## src/rtl/uart_cfg_sched_if.sv

```systemverilog
// Command, TX FIFO and status-response signals shared by the scheduler and its neighbours.
// master is the scheduler side; slave is the SPI controller / FIFO side.
interface uart_cfg_sched_if;
    logic [15:0] cmd_data;
    logic        cmd_valid;
    logic        cmd_ready;
    logic [15:0] tx_fifo_data;
    logic        tx_fifo_en;
    logic        tx_fifo_full;
    logic        tx_fifo_empty;
    logic [15:0] rsp_data;
    logic        rsp_valid;
    logic        rsp_ready;

    modport master (
        input  cmd_data, cmd_valid, tx_fifo_full, tx_fifo_empty, rsp_ready,
        output cmd_ready, tx_fifo_data, tx_fifo_en, rsp_data, rsp_valid
    );

    modport slave (
        output cmd_data, cmd_valid, tx_fifo_full, tx_fifo_empty, rsp_ready,
        input  cmd_ready, tx_fifo_data, tx_fifo_en, rsp_data, rsp_valid
    );
endinterface

```

## src/rtl/uart_cfg_sched.sv

```systemverilog
// Command scheduler between the SPI controller and the UART TX path.
// Baud divisor changes are deferred until the TX FIFO and shifter are both idle.
module uart_cfg_sched #(
    parameter logic [15:0] BAUD_DEFAULT  = 16'd434,
    parameter logic [15:0] BAUD_MIN      = 16'd16,
    parameter logic [15:0] DRAIN_TIMEOUT = 16'd4096
) (
    input  logic             clk,
    input  logic             rst,
    uart_cfg_sched_if.master bus,
    input  logic             uart_busy_i,
    input  logic             rx_fifo_empty_i,
    output logic [15:0]      baud_o,
    output logic [3:0]       state_o,
    output logic             err_o
);
    typedef enum logic [3:0] {
        StIdle     = 4'd0,
        StDataWait = 4'd1,
        StDrain    = 4'd2,
        StApply    = 4'd3,
        StRsp      = 4'd4
    } state_e;

    state_e      state_q, state_d;
    logic [15:0] baud_q, baud_d;
    logic [15:0] pend_q, pend_d;
    logic [15:0] cnt_q, cnt_d;
    logic [15:0] tx_data_q, tx_data_d;
    logic [15:0] rsp_data_q, rsp_data_d;
    logic        tx_en_q, tx_en_d;
    logic        cmd_ready_q, cmd_ready_d;
    logic        err_q, err_d;
    logic [1:0]  err_code_q, err_code_d;
    logic [1:0]  opcode;
    logic [15:0] divisor;
    logic        cmd_hs;

    assign opcode  = bus.cmd_data[15:14];
    assign divisor = {2'b00, bus.cmd_data[13:0]};
    assign cmd_hs  = bus.cmd_valid & cmd_ready_q;

    always_comb begin
        state_d    = state_q;
        baud_d     = baud_q;
        pend_d     = pend_q;
        cnt_d      = cnt_q;
        tx_data_d  = tx_data_q;
        tx_en_d    = 1'b0;
        rsp_data_d = rsp_data_q;
        err_d      = err_q;
        err_code_d = err_code_q;

        case (state_q)
            StIdle: begin
                if (cmd_hs) begin
                    case (opcode)
                        2'b00: begin
                            tx_data_d = {8'h00, bus.cmd_data[7:0]};
                            if (!bus.tx_fifo_full) tx_en_d = 1'b1;
                            else                   state_d = StDataWait;
                        end
                        2'b01: begin
                            if (divisor < BAUD_MIN) begin
                                err_d      = 1'b1;
                                err_code_d = 2'd1;
                            end else begin
                                pend_d  = divisor;
                                cnt_d   = 16'd0;
                                state_d = StDrain;
                            end
                        end
                        2'b10: begin
                            // Snapshot taken on entry so the word stays stable while stalled.
                            rsp_data_d = {err_q, err_code_q, bus.tx_fifo_full, bus.tx_fifo_empty,
                                          rx_fifo_empty_i, uart_busy_i, 1'b0, baud_q[7:0]};
                            state_d    = StRsp;
                        end
                        default: begin
                            err_d      = 1'b0;
                            err_code_d = 2'd0;
                        end
                    endcase
                end
            end
            StDataWait: begin
                if (!bus.tx_fifo_full) begin
                    tx_en_d = 1'b1;
                    state_d = StIdle;
                end
            end
            StDrain: begin
                cnt_d = cnt_q + 16'd1;
                if (bus.tx_fifo_empty && !uart_busy_i) begin
                    state_d = StApply;
                end else if (cnt_q == DRAIN_TIMEOUT - 16'd1) begin
                    err_d      = 1'b1;
                    err_code_d = 2'd2;
                    state_d    = StIdle;
                end
            end
            StApply: begin
                baud_d  = pend_q;
                state_d = StIdle;
            end
            StRsp: begin
                if (bus.rsp_ready) state_d = StIdle;
            end
            default: state_d = StIdle;
        endcase

        cmd_ready_d = (state_d == StIdle);
    end

    always_ff @(posedge clk) begin
        if (rst) begin
            state_q     <= StIdle;
            baud_q      <= BAUD_DEFAULT;
            pend_q      <= 16'd0;
            cnt_q       <= 16'd0;
            tx_data_q   <= 16'd0;
            tx_en_q     <= 1'b0;
            rsp_data_q  <= 16'd0;
            cmd_ready_q <= 1'b0;
            err_q       <= 1'b0;
            err_code_q  <= 2'd0;
        end else begin
            state_q     <= state_d;
            baud_q      <= baud_d;
            pend_q      <= pend_d;
            cnt_q       <= cnt_d;
            tx_data_q   <= tx_data_d;
            tx_en_q     <= tx_en_d;
            rsp_data_q  <= rsp_data_d;
            cmd_ready_q <= cmd_ready_d;
            err_q       <= err_d;
            err_code_q  <= err_code_d;
        end
    end

    assign bus.cmd_ready    = cmd_ready_q;
    assign bus.tx_fifo_data = tx_data_q;
    assign bus.tx_fifo_en   = tx_en_q;
    assign bus.rsp_data     = rsp_data_q;
    assign bus.rsp_valid    = (state_q == StRsp);
    assign baud_o           = baud_q;
    assign state_o          = state_q;
    assign err_o            = err_q;
endmodule

```

## src/flat_wrapper.sv

```systemverilog
// flat-port wrapper written by rule: the top's interface ports become plain ports
module uart_cfg_sched_flat 
#(
    parameter logic [15:0] BAUD_DEFAULT  = 16'd434,
    parameter logic [15:0] BAUD_MIN      = 16'd16,
    parameter logic [15:0] DRAIN_TIMEOUT = 16'd4096
)
  (clk, rst, uart_busy_i, rx_fifo_empty_i, baud_o, state_o, err_o, bus_cmd_data, bus_cmd_valid, bus_tx_fifo_full, bus_tx_fifo_empty, bus_rsp_ready, bus_cmd_ready, bus_tx_fifo_data, bus_tx_fifo_en, bus_rsp_data, bus_rsp_valid);
  uart_cfg_sched_if bus_i ();
  input  logic clk;
  input  logic rst;
  input  logic uart_busy_i;
  input  logic rx_fifo_empty_i;
  output logic [15:0] baud_o;
  output logic [3:0] state_o;
  output logic err_o;
  input wire logic [$bits(bus_i.cmd_data)-1:0] bus_cmd_data;
  input wire logic [$bits(bus_i.cmd_valid)-1:0] bus_cmd_valid;
  input wire logic [$bits(bus_i.tx_fifo_full)-1:0] bus_tx_fifo_full;
  input wire logic [$bits(bus_i.tx_fifo_empty)-1:0] bus_tx_fifo_empty;
  input wire logic [$bits(bus_i.rsp_ready)-1:0] bus_rsp_ready;
  output wire logic [$bits(bus_i.cmd_ready)-1:0] bus_cmd_ready;
  output wire logic [$bits(bus_i.tx_fifo_data)-1:0] bus_tx_fifo_data;
  output wire logic [$bits(bus_i.tx_fifo_en)-1:0] bus_tx_fifo_en;
  output wire logic [$bits(bus_i.rsp_data)-1:0] bus_rsp_data;
  output wire logic [$bits(bus_i.rsp_valid)-1:0] bus_rsp_valid;
  assign bus_i.cmd_data = bus_cmd_data;
  assign bus_i.cmd_valid = bus_cmd_valid;
  assign bus_i.tx_fifo_full = bus_tx_fifo_full;
  assign bus_i.tx_fifo_empty = bus_tx_fifo_empty;
  assign bus_i.rsp_ready = bus_rsp_ready;
  assign bus_cmd_ready = bus_i.cmd_ready;
  assign bus_tx_fifo_data = bus_i.tx_fifo_data;
  assign bus_tx_fifo_en = bus_i.tx_fifo_en;
  assign bus_rsp_data = bus_i.rsp_data;
  assign bus_rsp_valid = bus_i.rsp_valid;
  uart_cfg_sched #(.BAUD_DEFAULT(BAUD_DEFAULT), .BAUD_MIN(BAUD_MIN), .DRAIN_TIMEOUT(DRAIN_TIMEOUT)) u_core (.clk(clk), .rst(rst), .bus(bus_i), .uart_busy_i(uart_busy_i), .rx_fifo_empty_i(rx_fifo_empty_i), .baud_o(baud_o), .state_o(state_o), .err_o(err_o));
endmodule
```

## config.mk

```make
export PLATFORM = asap7
export DESIGN_NAME = uart_cfg_sched_flat
export DESIGN_NICKNAME = d
export VERILOG_FILES = /design/src/rtl/uart_cfg_sched_if.sv /design/src/rtl/uart_cfg_sched.sv /design/src/flat_wrapper.sv
export SDC_FILE = /design/constraint.sdc
export NUM_CORES = 1
export LEC_CHECK = 0
export BUFFER_PORTS_ARGS = -buffer_cell BUFx4_ASAP7_75t_R
export CAP_MARGIN = 10
export CORE_MARGIN = 2
export CORE_UTILIZATION = 40
export CORNER = TC
export DETAILED_ROUTE_END_ITERATION = 6
export GPL_TIMING_DRIVEN = 0
export SLEW_MARGIN = 0
export SYNTH_ARGS = -nofsm -noshare
export SYNTH_HDL_FRONTEND = slang
export SYNTH_SLANG_ARGS = --single-unit
```

## constraint.sdc

```tcl
# times in ps, capacitances in fF
create_clock -name clk -period 360 [get_ports clk]
set_input_delay 108 -clock clk [delete_from_list [all_inputs] [get_ports clk]]
set_output_delay 108 -clock clk [all_outputs]
set_load 1 [all_outputs]
```

* Word-level counts from Yosys, hierarchy flattened
Cells that the tools add are included. Widths: inputs -> output; s select.
Operators by class: add/subtract/negate cells 1, $lt $le $gt $ge 1, equal/unequal tests 14, multiplexer cells 29, bitwise gates (word level) 2, reductions and logical operators 12
Operators with widths (count):
- $mux 16 | 3
- $pmux 16 s2 | 1
- $mux 4 | 7
- $add 16x1->16 const B | 1
- $eq 16x12->1 const B | 1
- $pmux 4 s4 | 1
- $lt 14x5->1 const B | 1
- $pmux 4 s3 | 1
- $eq 4x2->1 const B | 2
- $logic_not 4->1 | 2
- $mux 2 | 4
- $ne 2x2->1 const B | 4
- $pmux 2 s2 | 2
- $reduce_and 4->1 | 2
- $mux 1 | 7
- $pmux 1 s2 | 3
- $reduce_and 3->1 | 2
- $reduce_and 6->1 | 1
- $eq 4x1->1 const B | 1
- $eq 4x3->1 const B | 1
- $ne 2x1->1 const B | 2
- $ne 3x2->1 const B | 1
- $eq 2x1->1 const B | 1
- $eq 2x2->1 const B | 1
- 7 further kinds | 7
Word-level totals: flip-flop bits (word level) 76, input bits 24, output and inout bits 56, logic and storage cells 69

* Depth between registers and ports, before layout
Gate-level depths: netlist of the first run.
word-level depth 6, mapped depth 7, mapped depth without buffers 5

* Least setup slack after synthesis of the first run
No wires, ideal clock.
kind input port to flip-flop, start input port bus_cmd_data[15], end register u_core.cmd_ready_q, in the netlist u_core.bus.cmd_ready, library setup time 20.6 ps, data arrival time 289.9 ps, required time 339.4 ps, setup slack 49.5 ps, cell stages on the path 6, buffers on the path 2, cell sequence BUFx2 -> INVx1 -> BUFx2 -> NAND2x1 -> OA21x2 -> AND5x2
On the way: cells in the longest elaborated chain, start to end 5, elaborated cells on any way between the ends 7, those cells by class eq/ne: 2; mux: 3; reduce/logical: 2
RTL lines:
- start, declared | line flat_wrapper.sv:17 | input wire logic [$bits(bus_i.cmd_data)-1:0] bus_cmd_data;
- $eq 2x2->1 (tied with other cells) | line uart_cfg_sched.sv:57 | case (opcode)
- $pmux 4 s3 (*) | line uart_cfg_sched.sv:57
- $mux 4 (*) | line uart_cfg_sched.sv:56 | if (cmd_hs) begin
- $pmux 4 s4 (*) | line uart_cfg_sched.sv:54 | case (state_q)
- $logic_not 4->1 (*) | line uart_cfg_sched.sv:112 | cmd_ready_d = (state_d == StIdle);
- end signal, assigned | line uart_cfg_sched.sv:135 | cmd_ready_q <= cmd_ready_d;
- end, declared | line uart_cfg_sched.sv:32 | logic cmd_ready_q, cmd_ready_d;
Mark *: on every way between the ends. The rest lies on a longest branch, timed or not. A chain may end at the register's enable or synchronous reset.

* Final worst setup path of the first run
start register u_core.state_q[2], in the netlist u_core.state_o[2], end output port bus_rsp_valid
On the way: cells in the longest elaborated chain, start to end 1
RTL lines:
- start, declared | line uart_cfg_sched.sv:25 | state_e state_q, state_d;
- start signal, assigned | line uart_cfg_sched.sv:117 | state_q <= StIdle;
- start signal, assigned | line uart_cfg_sched.sv:128 | state_q <= state_d;
- $eq 4x3->1 | line uart_cfg_sched.sv:145 | assign bus.rsp_valid = (state_q == StRsp);
- end, declared | line flat_wrapper.sv:26 | output wire logic [$bits(bus_i.rsp_valid)-1:0] bus_rsp_valid;
No other way between the ends.

==> results of run 1 <==
## layout make-up
class	count	area, um2
Buffer	39	3.062
Clock buffer	13	1.750
Clock inverter	2	0.1750
Fill cell	678	61.38
Inverter	59	2.581
Multi-Input combinational cell	225	23.27
Sequential cell	75	21.87
Tap cell	82	2.391
Tie cell	12	0.5249
Timing Repair Buffer	66	6.736
## routing by layer
metal	up-vias	global-route usage, %	wire, um
M5	2	2.525	57
M4	46	2.613	105
M3	210	10.90	507
M2	2018	14.69	526
M6	0	0	0
M7	-	0	0
M1	1516	-	-
## worst min-delay path by stage
stage                  from  slack, ps  depth (start not counted)           end
5_1_grt        u_core.err_o         62                          1  u_core.err_o
3_5_place_dp   u_core.err_o         59                          1  u_core.err_o
2_1_floorplan  u_core.err_o         56                          1  u_core.err_o
3_3_place_gp   u_core.err_o         59                          1  u_core.err_o
4_1_cts        u_core.err_o         59                          1  u_core.err_o
6_report       u_core.err_o         59                          1  u_core.err_o
## power by group
group / total, mW / switching (mW) / internal [mW]
sequential: 0.257 / 0.00314 / 0.254
clock: 0.184 / 0.0892 / 0.0947
combinational: 0.0583 / 0.0285 / 0.0298
total: 0.499 / 0.121 / 0.378
## cell usage after synthesis, types with 6 or more instances
master and count:
DFFHQNx1 75, OAI21x1 10, AO21x1 42, AND3x1 7, OR3x1 16, NAND2x1 43
AOI21x1 6, OR4x1 10, INVx1 59, BUFx2 34, OA211x2 52, NOR2x1 8
## state kept, by name, indices dropped and copies added (netlist names), 2 cells and up
signal and flops:
u_core.err_code_q 2, u_core.bus.tx_fifo_data 8, u_core.baud_o 14, u_core.pend_q 14, u_core.bus.rsp_data 15, u_core.cnt_q 16
u_core.state_o 3
## per-stage QoR
step	instance area, um2	setup WS [ps]
after floorplan	51.31	49.47
after global placement	60.43	15.30
after detailed placement	60.43	14.72
after CTS	62.36	32.50
after global routing	62.36	25.22
final	62.36	34.87
## critical path: stages, from the launching register on
cell      delay [ps]
DFFHQNx1          72
INVx1             29
AND3x1            28
BUFx4             24
## cell families (layout without fill, tap and decap cells)
family	count (synthesis)	after routing	share of synthesized area, %
AOI/OAI and AO/OA	123	123	26.62
buffers and inverters	98	179	11.10
DFF	75	75	43.03
other	1	12	0.08606
and+or+nand+nor	102	102	19.16
==> results.toml, run 1 <==
[status]
status = "complete, no violations"

[clock_tree]
clk_latency_ps = 64
clock-root-buffer = "BUFx4"
cts_max_level = 3
postCtsSetupBuffers = 0
cts_sinks = 75
cts_buffers = 9
hold_buffers = 0
clockBufferDepth = 2
cts_tree = "done"
cts.repair.resized = 0
clkTransAtPathRegs_ps = 23

[timing]
fmax_mhz = 3076
finalHoldViolCount = 0
setup-violations-final = 0
worst_slew_pin_slew_ps = 75.89
maxSlewViolCount = 0
rsz0062_at_grt = "false"
period_needed_ps = 325.1
clock_skew_ps = 4.062
finalSetupTns_ps = 0
min_period_over_period_pct = 90.31
holdWs_ps = 59.35
slew_headroom_pct = 76.28

[worst_setup_path]
setup.worst_path.end = "bus_rsp_valid"
r2r_setup_slack_ps = 65
worstSetupStartpoint = "u_core.state_o[2]"
cp-start-kind = "register"
arrival_ps = 217
worstPathRequired_ps = 252
path_max_fanout = 6
rr_endpoint = "u_core.bus.cmd_ready"
rr_startpoint = "u_core.cnt_q[3]"
endpoint_kind = "output port"
rr_worst_depth = 7
crit_type = "reg -> out"

[route]
viasPerCell = 6.618
post-route-drc-count = 0
drtIter0Drc = 71
dr.pass1.iters = 4
ant_nets = 0
routed_wl_um = 1196
vias = 3792
wl_per_cell_um = 2.087

[die]
dieArea_um2 = 233.2
die_h_um = 15.27
coreArea_um2 = 123.7
fp.dieW_um = 15.27
start_util_pct = 41.07
ioPinCount = 80
rows = 41

[synth]
synth.largest_area_cell = "DFFHQNx1"
synth.cell_area_um2 = 50.83
synth_top_area_share_pct = 43.03
synth_seq_cells = 75
synth_area_leaders = "DFFHQNx1 43%, OA211x2 12%, NAND2x1 7.4%"
ys_types = 32
synth-async-reset-ratio_pct = 0
yosysWarningCount = 1
syn_avg_cell_area_um2 = 0.1274
synth.yosys.seq_area_share_pct = 43.03
synth_flop_cell = "DFFHQNx1"
syn_inst = 399

[finish]
areaGrowthSynthToFinish_pct = 22.69
drive_gt1_share_pct = 38.90
stdcell_count = 573
layout_common_cells = "75 x BUFx4, 75 x DFFHQNx1, 59 x INVx1"
n_antenna_cell = 0
nets = 511
final_util_pct = 50.39

[global_routing]
grt_pass1_vias = 3454
gr-usage-all-layers_pct = 6.230
grt_remaining_overflow = 0
grt_max_degree = 13
grt_first_pass_wirelength_um = 1829

[place]
dp_hpwl_um = 914
port_buffers = 66
place_congestion = 0.5280
post-place-cells = 558

[power_and_ir_drop]
power_mw = 0.4991
max-vdd-ir-drop_mv = 4.055
leakage_nw = 64.36
power_density_nw_per_um2 = 8004

[job]
drv_cap = 0

[hold_path]
hold_class = "reg -> reg"
Note: power is estimated with default switching activity, not from simulation.
==> run 2, diff against run 1 <==
Settings changed: PLACE_DENSITY set to 0.7.
==> run 2 against run 1 <==
Global-route usage is 0.059 points lower. Cell area decreased by 0.44%. Cell count unchanged. Sequential share of layout area grew 0.16 points. Via count grew 0.53%. Clock-buffer cell count decreased by 1. Worst setup slack lost 0.63 ps. Largest cell class unchanged. Largest power group unchanged.
==> results.toml, run 2 (synthesis gave the netlist of run 1 again) <==
[power_and_ir_drop]
leakage_nw = 63.89
power_density_nw_per_um2 = 7687
max-vdd-ir-drop_mv = 6.830
power_mw = 0.4772

[finish]
drive_gt1_share_pct = 38.90
nets = 511
fill_cells = 670
largest_reg_flops = 16
n_antenna_cell = 0
final_util_pct = 50.17
areaGrowthSynthToFinish_pct = 22.15
layout_common_cells = "75 x BUFx4, 75 x DFFHQNx1, 59 x INVx1"
regMostFlops = "u_core.cnt_q"

[route]
wl_m2_um = 480
ant_nets = 0
viasPerCell = 6.653
routed_wl_um = 1177
wl_per_cell_um = 2.054
dr.pass1.iters = 4
m4_length_um = 115
vias = 3812
drtIter0Drc = 106
m3_wirelength_um = 527
post-route-drc-count = 0

[clock_tree]
cts.repair.resized = 0
clock-root-buffer = "BUFx4"
clockBufferDepth = 2
postCtsSetupBuffers = 0
cts_tree = "done"
cts_max_level = 3
hold_buffers = 0
cts_buffers = 9
clkTransAtPathRegs_ps = 24
clk_latency_ps = 64
cts_sinks = 75

[die]
ioPinCount = 80
start_util_pct = 41.07
die_h_um = 15.27
coreArea_um2 = 123.7
rows = 41
fp.dieW_um = 15.27
dieArea_um2 = 233.2

[worst_setup_path]
endpoint_kind = "output port"
r2r_setup_slack_ps = 68
rr_endpoint = "u_core.cnt_q[11]"
cp-start-kind = "register"
rr_worst_depth = 6
setup.worst_path.end = "bus_rsp_valid"
crit_type = "reg -> out"
worstPathRequired_ps = 252
path_max_fanout = 6
worstSetupStartpoint = "u_core.state_o[2]"
arrival_ps = 218
rr_startpoint = "u_core.cnt_q[0]"

[status]
status = "complete, no violations"

[place]
dp_slack_ps = 19.87
dp_hpwl_um = 914.8
place_congestion = 0.5562
port_buffers = 66

[timing]
fmax_mhz = 3070
min_period_over_period_pct = 90.49
setup-violations-final = 0
rsz0062_at_grt = "false"
finalSetupTns_ps = 0
finalHoldViolCount = 0
period_needed_ps = 325.8
clock_skew_ps = 4.157
setup_slack_ps = 34.25
slew_headroom_pct = 76.18
worst_slew_pin_slew_ps = 76.24
maxSlewViolCount = 0

[hold_path]
hold_class = "reg -> reg"
whs_path_depth = 1

[global_routing]
grt_use_m2_pct = 13.72
top_usage_layer = "M2"
grt_pass1_vias = 3632
gr-usage-all-layers_pct = 6.171
grt_max_degree = 13
grt_remaining_overflow = 0
gr-usage-m4_pct = 3.194
use_m3_pct = 11.43
grt_first_pass_wirelength_um = 1841

[job]
drv_cap = 0
[run 2: cell count changes in the layout (fill, tap and decap cells not counted)]
cell / previous run / this run
BUFx10: 1 / 2
BUFx24: 1 / 0
BUFx4f: 2 / 1
INVx3: 1 / 2
[run 2: worst min path at each step]
| stage | from | to | slack (ps) |
|---|---|---|---|
| final | u_core.err_o | u_core.err_o | 59 |
| after global routing | u_core.err_o | u_core.err_o | 63 |
| after CTS | u_core.err_o | u_core.err_o | 59 |
| after detailed placement | u_core.err_o | u_core.err_o | 59 |
| after global placement | u_core.err_o | u_core.err_o | 59 |
| after floorplan | u_core.err_o | u_core.err_o | 56 |
[run 2: where the power goes]
group          switching (mW)  total (mW)  internal (mW)
clock network          0.0871       0.162         0.0748
registers             0.00317       0.257          0.254
logic                  0.0285      0.0583         0.0298
total                   0.119       0.477          0.358
[run 2: stage by stage]
stage / cells / hold WS, ps / cell area (um2)
2_1_floorplan: 410 / 56.50 / 51.31
3_3_place_gp: 558 / 58.82 / 60.43
3_5_place_dp: 558 / 59.00 / 60.43
4_1_cts: 573 / 59.33 / 62.08
5_1_grt: 573 / 62.56 / 62.08
6_report: 573 / 58.89 / 62.08
[run 2: layer usage]
metal  vias up  share of wire [%]
M6           0                  0
M7           -                  0
M4          50                9.8
M1        1516                  -
M2        2035                 41
M3         211                 45
M5           0                4.7
[run 2: layout make-up]
class	instances	area [um2]	share of cell area [%]
timing repair buffer	66	6.736	10.85
clock inverter	3	0.2479	0.3992
buffer	39	3.062	4.932
sequential	75	21.87	35.23
tie	12	0.5249	0.8455
multi-input combinational	225	23.27	37.48
inverter	59	2.581	4.157
clock buffer	12	1.400	2.255
tap	82	2.391	3.852
[run 2: critical path, cell delays in order, from the launching register on]
cell and delay, ps:
DFFHQNx1 71, INVx1 28, AND3x1 29, BUFx4 25
